This run uses the ASAP7 PDK with modified .lib files. The gates' delay, capacitance and power values were changed, so the results differ from those of the original ASAP7. The other PDK files (.lef, .gds, wire RC) are unchanged.

## src/rtl/ps2_pkg.sv

```systemverilog
// Shared constants, state encoding and event layout for the PS/2 scancode path.
// Build option: PS2_EXTENDED_EN enables E0 (extended) prefix decoding.
package ps2_pkg;

    localparam logic [7:0] PS2_PREFIX_EXT = 8'hE0;
    localparam logic [7:0] PS2_PREFIX_BRK = 8'hF0;
    localparam logic [7:0] PS2_ERR_00     = 8'h00;
    localparam logic [7:0] PS2_ERR_FF     = 8'hFF;

    localparam logic [1:0] ST_IDLE    = 2'd0;
    localparam logic [1:0] ST_EXT     = 2'd1;
    localparam logic [1:0] ST_BRK     = 2'd2;
    localparam logic [1:0] ST_EXT_BRK = 2'd3;

    typedef enum logic [1:0] {
        S_IDLE    = ST_IDLE,
        S_EXT     = ST_EXT,
        S_BRK     = ST_BRK,
        S_EXT_BRK = ST_EXT_BRK
    } ps2_state_e;

    localparam int EVT_W        = 10;
    localparam int EVT_CODE_LSB = 0;
    localparam int EVT_CODE_MSB = 7;
    localparam int EVT_REL_BIT  = 8;
    localparam int EVT_EXT_BIT  = 9;

    // Bytes the receiver reports on a framing/parity error.
    function automatic logic is_err_byte(input logic [7:0] b);
        return (b == PS2_ERR_00) || (b == PS2_ERR_FF);
    endfunction

endpackage

```

## src/rtl/ps2_event_fifo.sv

```systemverilog
// Generic show-ahead synchronous FIFO with separate occupancy counter.
// Head entry is read combinationally from storage; no write-to-read bypass.
module ps2_event_fifo #(
    parameter int W     = 10,
    parameter int DEPTH = 4,
    localparam int AW   = $clog2(DEPTH),
    localparam int CW   = AW + 1
) (
    input  logic          i_clk,
    input  logic          i_rst_n,
    input  logic          i_clear,
    input  logic          i_push,
    input  logic          i_pop,
    input  logic [W-1:0]  i_din,
    output logic [W-1:0]  o_dout,
    output logic          o_full,
    output logic          o_empty,
    output logic [CW-1:0] o_count
);

    logic [W-1:0]  r_mem [DEPTH];
    logic [AW-1:0] r_wptr;
    logic [AW-1:0] r_rptr;
    logic [CW-1:0] r_count;
    logic          w_rd;
    logic          w_wr;

    assign o_full  = (r_count == CW'(DEPTH));
    assign o_empty = (r_count == '0);
    assign o_count = r_count;
    assign o_dout  = r_mem[r_rptr];

    // A pop frees a slot in the same cycle, so a full FIFO still accepts.
    assign w_rd = i_pop && !o_empty;
    assign w_wr = i_push && (!o_full || w_rd);

    // Storage, pointers and occupancy; clear overrides push and pop.
    always_ff @(posedge i_clk or negedge i_rst_n) begin
        if (!i_rst_n) begin
            for (int i = 0; i < DEPTH; i++) r_mem[i] <= '0;
            r_wptr  <= '0;
            r_rptr  <= '0;
            r_count <= '0;
        end else if (i_clear) begin
            r_wptr  <= '0;
            r_rptr  <= '0;
            r_count <= '0;
        end else begin
            if (w_wr) begin
                r_mem[r_wptr] <= i_din;
                r_wptr        <= r_wptr + 1'b1;
            end
            if (w_rd) r_rptr <= r_rptr + 1'b1;
            if (w_wr && !w_rd)      r_count <= r_count + 1'b1;
            else if (!w_wr && w_rd) r_count <= r_count - 1'b1;
        end
    end

endmodule

```

## src/rtl/ps2_scancode_ctrl.sv

```systemverilog
// PS/2 Set-2 prefix decoder: byte strobe synchroniser, E0/F0 FSM, event FIFO.
// Build option: PS2_EXTENDED_EN enables EXT / EXT_BRK states and evt_extended.
module ps2_scancode_ctrl
    import ps2_pkg::*;
#(
    parameter int FIFO_DEPTH  = 4,
    parameter int SYNC_STAGES = 2,
    localparam int CW         = $clog2(FIFO_DEPTH) + 1
) (
    input  logic          clock,
    input  logic          resetn,
    input  logic [7:0]    ps2_byte,
    input  logic          ps2_byte_valid,
    input  logic          clear,
    output logic          evt_valid,
    input  logic          evt_ready,
    output logic [7:0]    evt_code,
    output logic          evt_release,
    output logic          evt_extended,
    output logic          overflow,
    output logic [CW-1:0] evt_count
);

`ifdef PS2_EXTENDED_EN
    localparam int FW = EVT_W;
`else
    localparam int FW = EVT_W - 1;
`endif

    logic [SYNC_STAGES-1:0] r_sync;
    logic                   r_hist;
    logic                   w_strobe;
    ps2_state_e             r_state;
    ps2_state_e             w_next;
    logic                   w_push;
    logic                   w_pop;
    logic                   w_full;
    logic                   w_empty;
    logic [FW-1:0]          w_entry;
    logic [FW-1:0]          w_head;
    logic                   w_is_ext;
    logic                   w_is_brk;
    logic                   w_is_err;
    logic                   r_ovf;

    // Synchronise the receiver strobe and detect its rising edge.
    always_ff @(posedge clock or negedge resetn) begin
        if (!resetn) begin
            r_sync <= '0;
            r_hist <= 1'b0;
        end else begin
            r_sync <= {r_sync[SYNC_STAGES-2:0], ps2_byte_valid};
            r_hist <= r_sync[SYNC_STAGES-1];
        end
    end

    assign w_strobe = r_sync[SYNC_STAGES-1] && !r_hist;

    assign w_is_ext = (ps2_byte == PS2_PREFIX_EXT);
    assign w_is_brk = (ps2_byte == PS2_PREFIX_BRK);
    assign w_is_err = is_err_byte(ps2_byte);

    // Event flags follow from the state the final byte arrives in.
`ifdef PS2_EXTENDED_EN
    assign w_entry = {(r_state == S_EXT) || (r_state == S_EXT_BRK),
                      (r_state == S_BRK) || (r_state == S_EXT_BRK),
                      ps2_byte};
`else
    assign w_entry = {(r_state == S_BRK), ps2_byte};
`endif

    // Prefix state register.
    always_ff @(posedge clock or negedge resetn) begin
        if (!resetn) r_state <= S_IDLE;
        else         r_state <= w_next;
    end

    // Next state and push decision, evaluated only on a byte strobe.
    always_comb begin
        w_next = r_state;
        w_push = 1'b0;
        if (clear) begin
            w_next = S_IDLE;
        end else if (w_strobe) begin
            case (r_state)
                S_IDLE: begin
                    unique case (1'b1)
                        w_is_err: w_next = S_IDLE;
`ifdef PS2_EXTENDED_EN
                        w_is_ext: w_next = S_EXT;
`else
                        w_is_ext: w_next = S_IDLE;
`endif
                        w_is_brk: w_next = S_BRK;
                        default:  w_push = 1'b1;
                    endcase
                end
`ifdef PS2_EXTENDED_EN
                S_EXT: begin
                    unique case (1'b1)
                        w_is_err: w_next = S_IDLE;
                        w_is_ext: w_next = S_EXT;
                        w_is_brk: w_next = S_EXT_BRK;
                        default: begin
                            w_push = 1'b1;
                            w_next = S_IDLE;
                        end
                    endcase
                end
                S_EXT_BRK: begin
                    w_next = S_IDLE;
                    w_push = !(w_is_err || w_is_ext || w_is_brk);
                end
`endif
                S_BRK: begin
                    w_next = S_IDLE;
                    w_push = !(w_is_err || w_is_ext || w_is_brk);
                end
                default: w_next = S_IDLE;
            endcase
        end
    end

    assign w_pop = evt_valid && evt_ready && !clear;

    ps2_event_fifo #(
        .W     (FW),
        .DEPTH (FIFO_DEPTH)
    ) u_fifo (
        .i_clk   (clock),
        .i_rst_n (resetn),
        .i_clear (clear),
        .i_push  (w_push),
        .i_pop   (w_pop),
        .i_din   (w_entry),
        .o_dout  (w_head),
        .o_full  (w_full),
        .o_empty (w_empty),
        .o_count (evt_count)
    );

    // Sticky drop flag; a same-cycle pop makes room so nothing is lost.
    always_ff @(posedge clock or negedge resetn) begin
        if (!resetn)                          r_ovf <= 1'b0;
        else if (clear)                       r_ovf <= 1'b0;
        else if (w_push && w_full && !w_pop)  r_ovf <= 1'b1;
    end

    assign overflow    = r_ovf;
    assign evt_valid   = !w_empty;
    assign evt_code    = w_head[EVT_CODE_MSB:EVT_CODE_LSB];
    assign evt_release = w_head[EVT_REL_BIT];
`ifdef PS2_EXTENDED_EN
    assign evt_extended = w_head[EVT_EXT_BIT];
`else
    assign evt_extended = 1'b0;
`endif

endmodule
```

## config.mk

```make
export PLATFORM = asap7
export DESIGN_NAME = ps2_scancode_ctrl
export DESIGN_NICKNAME = d
export VERILOG_FILES = /design/src/rtl/ps2_pkg.sv /design/src/rtl/ps2_event_fifo.sv /design/src/rtl/ps2_scancode_ctrl.sv
export SDC_FILE = /design/constraint.sdc
export NUM_CORES = 1
export LEC_CHECK = 0
export ABC_AREA = 1
export ABC_CLOCK_PERIOD_IN_PS = 1150
export BUFFER_PORTS_ARGS = -buffer_cell BUFx3_ASAP7_75t_R
export CAP_MARGIN = 20
export CORE_UTILIZATION = 35
export CORNER = WC
export DETAILED_ROUTE_END_ITERATION = 6
export GPL_ROUTABILITY_DRIVEN = 0
export SETUP_SLACK_MARGIN = 15.0
export SYNTH_ARGS = -nofsm -noshare
export SYNTH_HDL_FRONTEND = slang
export SYNTH_SLANG_ARGS = --single-unit
export WC_NLDM_LIB_FILES = /design/modified/asap7sc7p5t_AO_RVT_SS_nldm_211120.lib /design/modified/asap7sc7p5t_INVBUF_RVT_SS_nldm_220122.lib /design/modified/asap7sc7p5t_OA_RVT_SS_nldm_211120.lib /design/modified/asap7sc7p5t_SIMPLE_RVT_SS_nldm_211120.lib /design/modified/asap7sc7p5t_SEQ_RVT_SS_nldm_220123.lib
```

## constraint.sdc

```tcl
# times in ps, capacitances in fF
create_clock -name clock -period 1150 [get_ports clock]
set_input_delay 57.5 -clock clock [delete_from_list [all_inputs] [get_ports clock]]
set_output_delay 57.5 -clock clock [all_outputs]
set_load 10 [all_outputs]
```

## asap7_excerpts/config.mk

```make
# From asap7/config.mk (excerpt)
# The design's config.mk overrides what is set with ?=.
export DONT_USE_CELLS          = *x1p*_ASAP7* *xp*_ASAP7*
export DONT_USE_CELLS          += SDF* ICG*
export IO_PLACER_H             ?= M4
export IO_PLACER_V             ?= M5
export PLACE_DENSITY ?= 0.60
export MIN_ROUTING_LAYER       ?= M2
export MIN_CLK_ROUTING_LAYER   ?= M4
export MAX_ROUTING_LAYER       ?= M7
```

## asap7_excerpts/tech.lef

```lef
# From asap7/lef/asap7_tech_1x_201209.lef (excerpt)
LAYER M1
  TYPE ROUTING ;
  DIRECTION VERTICAL ;
  PITCH 0.036 ;
  WIDTH 0.018 ;
END M1
LAYER M2
  TYPE ROUTING ;
  DIRECTION HORIZONTAL ;
  WIDTH 0.018 ;
  PITCH 0.045 0.036 ;
END M2
LAYER M3
  TYPE ROUTING ;
  DIRECTION VERTICAL ;
  PITCH 0.036 ;
  WIDTH 0.018 ;
END M3
LAYER M4
  TYPE ROUTING ;
  DIRECTION HORIZONTAL ;
  PITCH 0.048 ;
  WIDTH 0.024 ;
END M4
LAYER M5
  TYPE ROUTING ;
  DIRECTION VERTICAL ;
  PITCH 0.048 ;
  WIDTH 0.024 ;
END M5
LAYER M6
  TYPE ROUTING ;
  DIRECTION HORIZONTAL ;
  PITCH 0.064 ;
  WIDTH 0.032 ;
END M6
LAYER M7
  TYPE ROUTING ;
  DIRECTION VERTICAL ;
  PITCH 0.064 ;
  WIDTH 0.032 ;
  TYPE ROUTING ;
  DIRECTION VERTICAL ;
END M7
# From asap7/lef/asap7sc7p5t_28_R_1x_220121a.lef (excerpt)
SITE asap7sc7p5t
  CLASS CORE ;
  SIZE 0.054 BY 0.270 ;
END asap7sc7p5t
```

## asap7_excerpts/setRC.tcl

```tcl
# From asap7/setRC.tcl (excerpt)
# Resistance in kohm and capacitance in fF, per um of wire. Final timing uses extracted values instead.
set_layer_rc -layer M2 -resistance 4.62311E-02 -capacitance 1.84542E-01
set_layer_rc -layer M3 -resistance 3.63251E-02 -capacitance 1.53955E-01
set_layer_rc -layer M4 -resistance 2.03083E-02 -capacitance 1.89434E-01
set_layer_rc -layer M5 -resistance 1.93005E-02 -capacitance 1.71593E-01
set_layer_rc -layer M6 -resistance 1.18619E-02 -capacitance 1.76146E-01
set_layer_rc -layer M7 -resistance 1.25311E-02 -capacitance 1.47030E-01
set_wire_rc -signal -resistance 3.23151E-02 -capacitance 1.73323E-01
set_wire_rc -clock -resistance 5.13971E-02 -capacitance 1.44549E-01
```

## asap7_excerpts/modified/cells.lib

```liberty
/* Modified .lib (not the original ASAP7 values) */
/* An excerpt, not the whole library; the values are the modified ones that the flow read. Cells:
   for some kinds of gate, the type with the most total area after synthesis. Some cells of the
   worst setup path after layout are included. Some of that path's arcs have their delay table, with
   only the index points near the path's slews and loads. Where several tables fit an arc's edges,
   the slowest sets its delay; tables that set no delay on this path are left out. Further tables
   are examples, with their first few index points only. Units and nominal conditions, the same in
   each file, are given once. Everything else is left out. */
/* /design/modified/asap7sc7p5t_AO_RVT_SS_nldm_211120.lib (modified) */
library (asap7sc7p5t_AO_RVT_SS_nldm_211120) {
  delay_model : table_lookup;
  capacitive_load_unit (1,ff);
  leakage_power_unit : "1pW";
  time_unit : "1ps";
  voltage_unit : "1V";
  input_threshold_pct_fall : 50;
  input_threshold_pct_rise : 50;
  nom_voltage : 0.63;
  output_threshold_pct_fall : 50;
  output_threshold_pct_rise : 50;
  slew_lower_threshold_pct_fall : 10;
  slew_lower_threshold_pct_rise : 10;
  slew_upper_threshold_pct_fall : 90;
  slew_upper_threshold_pct_rise : 90;
  lu_table_template (delay_template_7x7_x1) {
    variable_1 : input_net_transition;
    variable_2 : total_output_net_capacitance;
  }
  power_lut_template (power_template_7x7_x1) {
    variable_1 : input_transition_time;
    variable_2 : total_output_net_capacitance;
  }
  cell (AO21x1_ASAP7_75t_R) {
    area : 0.08748;
    leakage_power () {
      value : 1100.94;
    }
    pin (Y) {
      direction : output;
      function : "(A1 * A2) + (B)";
      timing () {
        related_pin : "B";
        timing_sense : positive_unate;
        timing_type : combinational;
        when : "(!A1 * A2)";
        cell_fall (delay_template_7x7_x1) {
          index_1 ("10, 20, 40, 80, 160");
          index_2 ("0.72, 1.44");
          values ( \
            "55.0205, 62.831", \
            "58.9822, 66.8121", \
            "66.9365, 74.7705", \
            "78.4163, 86.8182", \
            "94.9292, 103.77" \
          );
        }
      }
      internal_power () {
        related_pin : "B";
        when : "(!A1 * !A2)";
        rise_power (power_template_7x7_x1) {
          index_1 ("5, 10, 20");
          index_2 ("0.72, 1.44");
          values ( \
            "0.108989, 0.112564", \
            "0.105832, 0.109546", \
            "0.100027, 0.103313" \
          );
        }
      }
    }
    pin (A1) {
      direction : input;
      capacitance : 0.766614;
    }
    pin (A2) {
      direction : input;
      capacitance : 0.787095;
    }
    pin (B) {
      direction : input;
      capacitance : 0.78842;
    }
  }
}
/* /design/modified/asap7sc7p5t_INVBUF_RVT_SS_nldm_220122.lib (modified) */
library (asap7sc7p5t_INVBUF_RVT_SS_nldm_211120) {
  lu_table_template (delay_template_7x7_x1) {
    variable_1 : input_net_transition;
    variable_2 : total_output_net_capacitance;
  }
  cell (BUFx12f_ASAP7_75t_R) {
    area : 0.26244;
    leakage_power () {
      value : 9504.94;
    }
    pin (Y) {
      direction : output;
      function : "A";
    }
    pin (A) {
      direction : input;
      capacitance : 2.98083;
    }
  }
  cell (BUFx3_ASAP7_75t_R) {
    area : 0.08748;
    pin (Y) {
      direction : output;
      function : "A";
      timing () {
        related_pin : "A";
        timing_sense : positive_unate;
        timing_type : combinational;
        cell_rise (delay_template_7x7_x1) {
          index_1 ("20, 40, 80");
          index_2 ("5.76, 11.52");
          values ( \
            "54.855, 73.3219", \
            "64.6638, 83.1177", \
            "79.313, 97.9079" \
          );
        }
      }
    }
    pin (A) {
      direction : input;
      capacitance : 0.805159;
    }
  }
  cell (INVx1_ASAP7_75t_R) {
    area : 0.04374;
    leakage_power () {
      value : 304.078;
    }
    pin (Y) {
      direction : output;
      function : "!A";
      timing () {
        related_pin : "A";
        timing_sense : negative_unate;
        timing_type : combinational;
        cell_fall (delay_template_7x7_x1) {
          index_1 ("160, 320");
          index_2 ("5.76, 11.52");
          values ( \
            "88.9058, 125.785", \
            "122.463, 174.672" \
          );
        }
      }
    }
    pin (A) {
      direction : input;
      capacitance : 0.711882;
    }
  }
}
/* /design/modified/asap7sc7p5t_OA_RVT_SS_nldm_211120.lib (modified) */
library (asap7sc7p5t_OA_RVT_SS_nldm_211120) {
  lu_table_template (delay_template_7x7_x1) {
    variable_1 : input_net_transition;
    variable_2 : total_output_net_capacitance;
  }
  cell (OA21x2_ASAP7_75t_R) {
    area : 0.10206;
    leakage_power () {
      value : 1846.8;
    }
    pin (Y) {
      direction : output;
      function : "(A1 * B) + (A2 * B)";
      timing () {
        related_pin : "A1";
        timing_sense : positive_unate;
        timing_type : combinational;
        cell_rise (delay_template_7x7_x1) {
          index_1 ("5, 10, 20");
          index_2 ("1.44, 2.88, 5.76");
          values ( \
            "44.0881, 52.5593, 67.3448", \
            "46.3235, 54.8064, 69.5967", \
            "51.3638, 59.8063, 74.6079" \
          );
        }
      }
    }
    pin (A1) {
      direction : input;
      capacitance : 0.672037;
    }
    pin (A2) {
      direction : input;
      capacitance : 0.71123;
    }
    pin (B) {
      direction : input;
      capacitance : 0.696406;
    }
  }
}
/* /design/modified/asap7sc7p5t_SIMPLE_RVT_SS_nldm_211120.lib (modified) */
library (asap7sc7p5t_SIMPLE_RVT_SS_nldm_211120) {
  lu_table_template (delay_template_7x7_x1) {
    variable_1 : input_net_transition;
    variable_2 : total_output_net_capacitance;
  }
  power_lut_template (power_template_7x7_x1) {
    variable_1 : input_transition_time;
    variable_2 : total_output_net_capacitance;
  }
  cell (AND2x2_ASAP7_75t_R) {
    area : 0.08748;
    leakage_power () {
      value : 1897.11;
    }
    pin (Y) {
      direction : output;
      function : "(A * B)";
      timing () {
        related_pin : "A";
        timing_sense : positive_unate;
        timing_type : combinational;
        cell_rise (delay_template_7x7_x1) {
          index_1 ("5, 10");
          index_2 ("1.44, 2.88, 5.76");
          values ( \
            "27.1983, 32.6519, 42.2573", \
            "28.5689, 34.0198, 43.6319" \
          );
        }
      }
    }
    pin (A) {
      direction : input;
      capacitance : 0.666769;
    }
    pin (B) {
      direction : input;
      capacitance : 0.730678;
    }
  }
  cell (NAND2x1_ASAP7_75t_R) {
    area : 0.08748;
    leakage_power () {
      value : 948.507;
    }
    pin (Y) {
      direction : output;
      function : "(!A) + (!B)";
      timing () {
        related_pin : "A";
        timing_sense : negative_unate;
        timing_type : combinational;
        cell_rise (delay_template_7x7_x1) {
          index_1 ("40, 80");
          index_2 ("0.72, 1.44");
          values ( \
            "25.4245, 30.5903", \
            "34.328, 41.3787" \
          );
        }
      }
      internal_power () {
        related_pin : "B";
        rise_power (power_template_7x7_x1) {
          index_1 ("5, 10, 20");
          index_2 ("0.72, 1.44, 2.88");
          values ( \
            "0.226058, 0.233128, 0.238272", \
            "0.216773, 0.225627, 0.231759", \
            "0.209564, 0.21434, 0.223279" \
          );
        }
      }
    }
    pin (A) {
      direction : input;
      capacitance : 1.17462;
    }
    pin (B) {
      direction : input;
      capacitance : 1.17404;
    }
  }
  cell (NOR2x1_ASAP7_75t_R) {
    area : 0.08748;
    leakage_power () {
      value : 1014.4;
    }
    pin (Y) {
      direction : output;
      function : "(!A * !B)";
      timing () {
        related_pin : "A";
        timing_sense : negative_unate;
        timing_type : combinational;
        cell_rise (delay_template_7x7_x1) {
          index_1 ("5, 10, 20");
          index_2 ("0.72, 1.44, 2.88");
          values ( \
            "23.8454, 31.7971, 47.5269", \
            "26.6363, 34.647, 50.4414", \
            "31.4678, 39.5383, 55.4288" \
          );
        }
      }
    }
    pin (A) {
      direction : input;
      capacitance : 1.01542;
    }
    pin (B) {
      direction : input;
      capacitance : 1.03211;
    }
  }
  cell (TIEHIx1_ASAP7_75t_R) {
    area : 0.04374;
    leakage_power () {
      value : 0.56426;
    }
    pin (H) {
      direction : output;
      function : "1";
    }
  }
  cell (XOR2x2_ASAP7_75t_R) {
    area : 0.16038;
    leakage_power () {
      value : 2073.66;
    }
    pin (Y) {
      direction : output;
      function : "(A * !B) + (!A * B)";
      timing () {
        related_pin : "A";
        timing_sense : positive_unate;
        timing_type : combinational;
        when : "!B";
        cell_rise (delay_template_7x7_x1) {
          index_1 ("5, 10, 20");
          index_2 ("1.44, 2.88, 5.76");
          values ( \
            "40.8197, 48.3646, 61.3644", \
            "42.6196, 50.1484, 63.139", \
            "45.7202, 53.2487, 66.2184" \
          );
        }
      }
    }
    pin (A) {
      direction : input;
      capacitance : 1.15227;
    }
    pin (B) {
      direction : input;
      capacitance : 1.22557;
    }
  }
}
/* /design/modified/asap7sc7p5t_SEQ_RVT_SS_nldm_220123.lib (modified) */
library (asap7sc7p5t_SEQ_RVT_SS_nldm_220123) {
  lu_table_template (delay_template_7x7) {
    variable_1 : input_net_transition;
    variable_2 : total_output_net_capacitance;
  }
  power_lut_template (passive_power_template_7x1) {
    variable_1 : input_transition_time;
  }
  cell (DFFASRHQNx1_ASAP7_75t_R) {
    area : 0.37908;
    leakage_power () {
      value : 3563.91;
    }
    pin (QN) {
      direction : output;
      function : "IQN";
      timing () {
        related_pin : "CLK";
        timing_sense : non_unate;
        timing_type : rising_edge;
        cell_rise (delay_template_7x7) {
          index_1 ("80, 160, 320");
          index_2 ("5.76, 11.52");
          values ( \
            "134.183, 170.696", \
            "148.655, 185.169", \
            "168.883, 205.39" \
          );
        }
      }
    }
    pin (CLK) {
      direction : input;
      capacitance : 0.447001;
      internal_power () {
        when : "(!D * !RESETN * !SETN * !QN)";
        rise_power (passive_power_template_7x1) {
          index_1 ("5, 10, 20");
          values ( \
            "0.250476, 0.248621, 0.245683" \
          );
        }
      }
    }
    pin (D) {
      direction : input;
      capacitance : 0.543645;
    }
    pin (RESETN) {
      direction : input;
      capacitance : 0.725146;
    }
    pin (SETN) {
      direction : input;
      capacitance : 1.0572;
    }
    ff (IQN,IQNN) {
      clear : "!SETN";
      clocked_on : "CLK";
      next_state : "!D";
      preset : "!RESETN";
    }
  }
}
```

(results with the modified .lib)
# Yosys cells after proc, flatten, opt, wreduce, memory -nomap -nowiden
# Index checks and enable logic that the tools add are counted.
# op_classes
add_sub_neg	4
n_mul	0
div_mod_pow	0
n_lt_le_gt_ge	3
eq_ne	6
shifts	0
muxes	23
bitwise_logic	3
n_reduce_logical	34
# ops
op	count
36-bit bitwise mux	1
9-bit 2-to-1 mux	3
8-bit == test, second input constant	3
9-bit binary-select mux with 2-bit select	1
9-bit demux with 2-bit select	1
2-bit 2-to-1 mux	7
1-bit logical AND	10
3-bit 2-to-1 mux	3
1-bit logical NOT	8
8-bit logical NOT	1
2-bit nonzero test	4
3-bit greater-or-equal comparator, second input constant	2
2-bit inverter with 3-bit output	2
1-bit 2-to-1 mux	5
2-bit by 1-bit adder with 2-bit output, second input constant	2
1-bit logical OR	4
4-bit inequality test, second input constant	1
2-bit one-hot mux with 2 select lines	1
2-bit AND reduction	2
3-bit by 1-bit adder with 3-bit output, second input constant	1
3-bit == test, second input constant	1
3-bit logical NOT	1
3-bit by 1-bit less-than comparator with 1-bit output, second input constant	1
3-bit nonzero test	1
other kinds (7)	7
# word_totals
ff_bits	49
latch_bits	0
ram_bits	0
romBits	0
in_bits	13
output_inout_bits	15
word_cells	84
memories	0

# Logic depth before layout (Yosys ltp)
# depth
depth_word	14
depth_mapped	12
mapped_depth_nobuf	12

# Cells and area by module
# From an unflattened synthesis, not the netlist that was laid out.
# unflattened
cells_unflattened	279
area_unflattened_um2	41.145
# modules_own_cells
module	n_inst	cells_each	area_each_um2	seq_area_each_um2
ps2_event_fifo	1	224	35.371	16.300
ps2_scancode_ctrl	1	55	5.774	1.895

# Worst setup path before layout
# No wires, ideal clock.
# synth_timing
path_kind	reg-to-reg
startpoint	register u_fifo.r_count[0], in the netlist u_fifo.o_count[0]
endpoint	register u_fifo.r_mem[16] (netlist bit)
setup_ps	39.6
arrival_time_ps	549.0
t_required_ps	1110.4
path_slack_ps	561.5
path_stages_with_launch	11
path_buffers	2
synth_period_minus_slack_ps	588.5
path_cell_list	DFFASRHQNx1 > AND2x4 > NAND2x2 > NAND3x2 > NAND2x2 > AND4x2 > AND3x4 > BUFx12f > BUFx12f > NAND2x1 > OAI21x1
# synth_between
elab_chain_len	8
elab_cells_between_ends	10
cone_classes	1 x eq/ne; 9 x reduce/logical
# synth_lines
element	line_no	text
start, declared	ps2_event_fifo.sv:24	logic [CW-1:0] r_count;
start signal, assigned	ps2_event_fifo.sv:54	if (w_wr && !w_rd) r_count <= r_count + 1'b1;
start signal, assigned	ps2_event_fifo.sv:55	else if (!w_wr && w_rd) r_count <= r_count - 1'b1;
3-bit logical NOT (*)	ps2_event_fifo.sv:29	assign o_empty = (r_count == '0);
1-bit logical NOT (*)	ps2_scancode_ctrl.sv:150	assign evt_valid = !w_empty;
net evt_valid	ps2_scancode_ctrl.sv:15	output logic evt_valid,
1-bit logical AND (2 in series)	ps2_scancode_ctrl.sv:124	assign w_pop = evt_valid && evt_ready && !clear;
1-bit logical AND (*)	ps2_event_fifo.sv:34	assign w_rd = i_pop && !o_empty;
1-bit logical OR (*)	ps2_event_fifo.sv:35	assign w_wr = i_push && (!o_full || w_rd);
1-bit logical AND (*)	ps2_event_fifo.sv:35	
2-bit AND reduction (no line) (*)	-	
end signal, assigned by index	ps2_event_fifo.sv:50	r_mem[r_wptr] <= i_din;
end, declared	ps2_event_fifo.sv:21	logic [W-1:0] r_mem [DEPTH];
# Mark *: on every way through the listed nets, which the timed path passes. The rest lies on a longest branch.
# A chain may end at the register's enable or synchronous reset.

# Worst setup path in the final report
# layout_timing
startpoint	register u_fifo.r_rptr[1]
endpoint	output port evt_code[7]
# layout_between
elab_chain_len	4
# layout_lines
element	line_no	text
start, declared	ps2_event_fifo.sv:23	logic [AW-1:0] r_rptr;
start signal, assigned	ps2_event_fifo.sv:53	if (w_rd) r_rptr <= r_rptr + 1'b1;
2-bit inverter with 3-bit output (not written as such)	ps2_event_fifo.sv:31	assign o_dout = r_mem[r_rptr];
9-bit binary-select mux with 2-bit select	ps2_event_fifo.sv:31	
9-bit 2-to-1 mux (not written as such) (2 in series)	ps2_event_fifo.sv:31	
end, declared	ps2_scancode_ctrl.sv:17	output logic [7:0] evt_code,
# No other way between the ends. The select of a mux whose other input is x is not followed.

# The excerpt's cells in the synthesized netlist
# synth_cell_usage
lib_cell	count	area_um2
DFFASRHQNx1	48	18.196
NAND2x1	57	4.986
AO21x1	39	3.412
OA21x2	22	2.245
BUFx12f	6	1.575
AND2x2	14	1.225
INVx1	17	0.744
NOR2x1	5	0.437
XOR2x2	1	0.160
TIEHIx1	1	0.044
types not in the excerpt (15)	55	6.707
all cells	265	39.730

# Slew, load and delay along the final worst setup path
# Loads are pin plus wire capacitance. Wire resistance can move a delay away from a plain table lookup.
# layout_path_start
path_kind	reg-to-output
launch_clock_arrival_ps	137.1
# layout_path_arcs
lib_cell	pins	edge_in_out	input_wire_delay_ps	input_slew_ps	fanout	load_fF	arc_delay_ps	t_out_ps
DFFASRHQNx1	CLK to QN	rise to rise	0.0	101.7	11	10.86	170.0	307.1
INVx1	A to Y	rise to fall	0.5	166.4	10	10.58	121.1	428.6
AO21x1	B to Y	fall to fall	0.4	153.1	1	1.14	98.6	527.6
AO21x1	B to Y	fall to fall	0.1	39.2	1	1.29	72.8	600.5
NAND2x1	A to Y	fall to rise	0.1	41.2	1	0.82	26.4	627.1
BUFx3	A to Y	rise to rise	0.0	26.8	1	10.26	71.9	699.0
# layout_capture
arrival_time_ps	700.2
t_required_ps	1092.5
path_slack_ps	392.3

(results with the modified .lib)
==> impl_metrics.json <==
{
  "vias_per_cell": 5.87,
  "fmax_ghz": 1.32,
  "synth_cell_types": 25,
  "critPathKind": "register to output pin",
  "synth_seq_area_share_pct": 45.8,
  "cts_buffer_depth": 2,
  "grtUsagem3_pct": 10.7,
  "final_common_cell": "NAND2x1",
  "numCtsBuffers": 5,
  "use_m2_pct": 12.7,
  "final-setup-viol-count": 0,
  "maxCapViolCount": 0,
  "layout_common_cells": "NAND2x1, DFFASRHQNx1, TIEHIx1",
  "clk_latency_ps": 136,
  "outcome": "finished clean",
  "netlist_instances": 265,
  "syn2layout_area_growth_pct": 16.8,
  "num_antenna_cells": 0,
  "cp_max_fo": 11,
  "vias": 2532,
  "avgSynthCellArea_um2": 0.150,
  "grt_max_degree": 26,
  "root_buffer": "BUFx2",
  "arrival_ps": 700,
  "wire_per_inst_um": 1.59,
  "end_kind": "output pin",
  "drt_iter0_drc": 34,
  "power_density_nw_per_um2": 3650,
  "ioPinCount": 28,
  "dr.pass1.iters": 2,
  "grt_pass1_wl_mm": 1.14,
  "vdd_drop_max_v": 0.00138,
  "htreeDepth": 2,
  "worst_setup_path_start_kind": "register",
  "die_area_um2": 160,
  "slew_headroom_pct": 28.0,
  "rsz0062_at_grt": "false",
  "grt_pass1_vias": 2421,
  "min_period_over_period_pct": 65.9,
  "hpwl_um": 485,
  "grt-busiest-layer": "M2",
  "final_nets": 365,
  "worst_pin_slew_ps": 230,
  "fp-row-count": 39,
  "finalCriticalPeriod_ps": 758,
  "clock_sinks": 48,
  "m4_usage_pct": 1.35,
  "wirelength_um": 687,
  "drc_errors": 0,
  "portBuffers": 26,
  "required_ps": 1093,
  "fin_skew_ps": 13.8,
  "final_area_um2": 46.4,
  "clk_pin_slew_ps": 102,
  "synth_flop_cell": "DFFASRHQNx1",
  "die_w_um": 12.7,
  "drive_gt1_share_pct": 30.0,
  "tns_ps": 0,
  "post_dp_cell_area_um2": 44.6,
  "antenna_left": 0,
  "overflow": 0,
  "post-cts-setup-buffers": 0,
  "async_flop_share_pct": 100,
  "yosysWarningCount": 1,
  "grt.total_usage_pct": 5.38,
  "power_leakage_nw": 366,
  "start_util_pct": 35.6,
  "cts_tree": "built",
  "hold_path_class": "input port to register",
  "die_h_um": 12.7,
  "hold_buffers": 15,
  "core_area_um2": 111,
  "finalHoldViolations": 0,
  "slew_violations": 0,
  "synth_area_um2": 39.7,
  "ys_ff_latch": 48
}
==> sequential cells by signal, summed over array words and instances (netlist names) <==
register	cells
overflow	1
r_sync	2
u_fifo.o_count	3
u_fifo.r_mem	36
r_state	1
u_fifo.r_rptr	2
r_hist	1
u_fifo.r_wptr	2
==> kinds of logic after synthesis <==
kind of cell / count (synthesis) / synth area share (%)
AOI/OAI and AO/OA: 80 / 19.8
xor gates and xnor gates: 1 / 0.404
buffers and inverters: 31 / 7.63
DFF: 48 / 45.8
other: 2 / 0.220
and+or+nand+nor: 103 / 26.1
==> per-stage QoR <==
stage	hold slack [ps]	std cells	total power, mW	util, %	setup WS (ps)
global placement	67.3	408	0.151	40.0	561
floorplan	30.9	312	0.135	-	561
finish	8.51	431	0.169	41.6	392
global route	1.30	431	0.175	41.6	351
detailed placement	67.0	408	0.151	40.0	556
CTS	4.56	431	0.171	41.6	385
==> area by class of cell <==
type	instances	area (µm²)
fillers	564	65.1
multi-input cells	184	18.4
flip-flops and latches	48	18.2
repair buffers	44	3.66
well taps	78	2.27
tie cells	49	2.14
inverters	20	1.09
clock buffers	7	0.539
clock inverters	1	0.0729
==> metal layers <==
metal / wire length [µm] / part of all wire [%] / vias to the layer above
M3: 336 / 49 / 91
M6: 0 / 0 / 0
M7: 0 / 0 / -
M5: 18 / 2.6 / 0
M1: - / - / 990
M2: 291 / 42 / 1428
M4: 40 / 5.8 / 23
==> cells in the mapped netlist (2+ instances only) <==
master,number,area share (%)
DFFASRHQNx1,48,46
AND3x4,4,2.1
NAND3x1,3,1.2
AND3x1,8,1.8
OA21x2,22,5.7
NAND2x2,4,1.5
AND4x1,2,0.51
AO21x1,39,8.6
OAI21x1,18,5.3
NOR2x1,5,1.1
AND2x4,3,1.1
INVx1,17,1.9
INVx8,2,0.73
BUFx12f,6,4.0
BUFx2,5,0.92
AND2x2,14,3.1
NAND2x1,57,13
==> where the power goes <==
group / switching (mW) / internal, mW / leakage (nW)
clock network: 0.0127 / 0.00634 / 6.79
registers: 0.00775 / 0.0517 / 113
logic: 0.0517 / 0.0388 / 246
==> worst paths after layout <==
check | slack, ps | depth (start not counted) | to | startpoint
min in group asynchronous | 34 | 4 | u_fifo.r_mem[10] | resetn
max in group asynchronous | 997 | 4 | u_fifo.o_count[0] | resetn
worst min-delay path | 9 | 4 | u_fifo.r_rptr[0] | evt_ready
worst min register to register | 64 | 1 | r_sync[1] | r_sync[0]
worst max-delay path | 392 | 5 | evt_code[7] | u_fifo.r_rptr[1]
worst max register to register | 595 | 9 | u_fifo.r_mem[18] | u_fifo.o_count[0]
==> critical path, cell delays in order, from the launching register on <==
cell and delay [ps]:
DFFASRHQNx1 170, INVx1 121, AO21x1 99, AO21x1 73
NAND2x1 26, BUFx3 72
(Power assumes the default switching activity.)
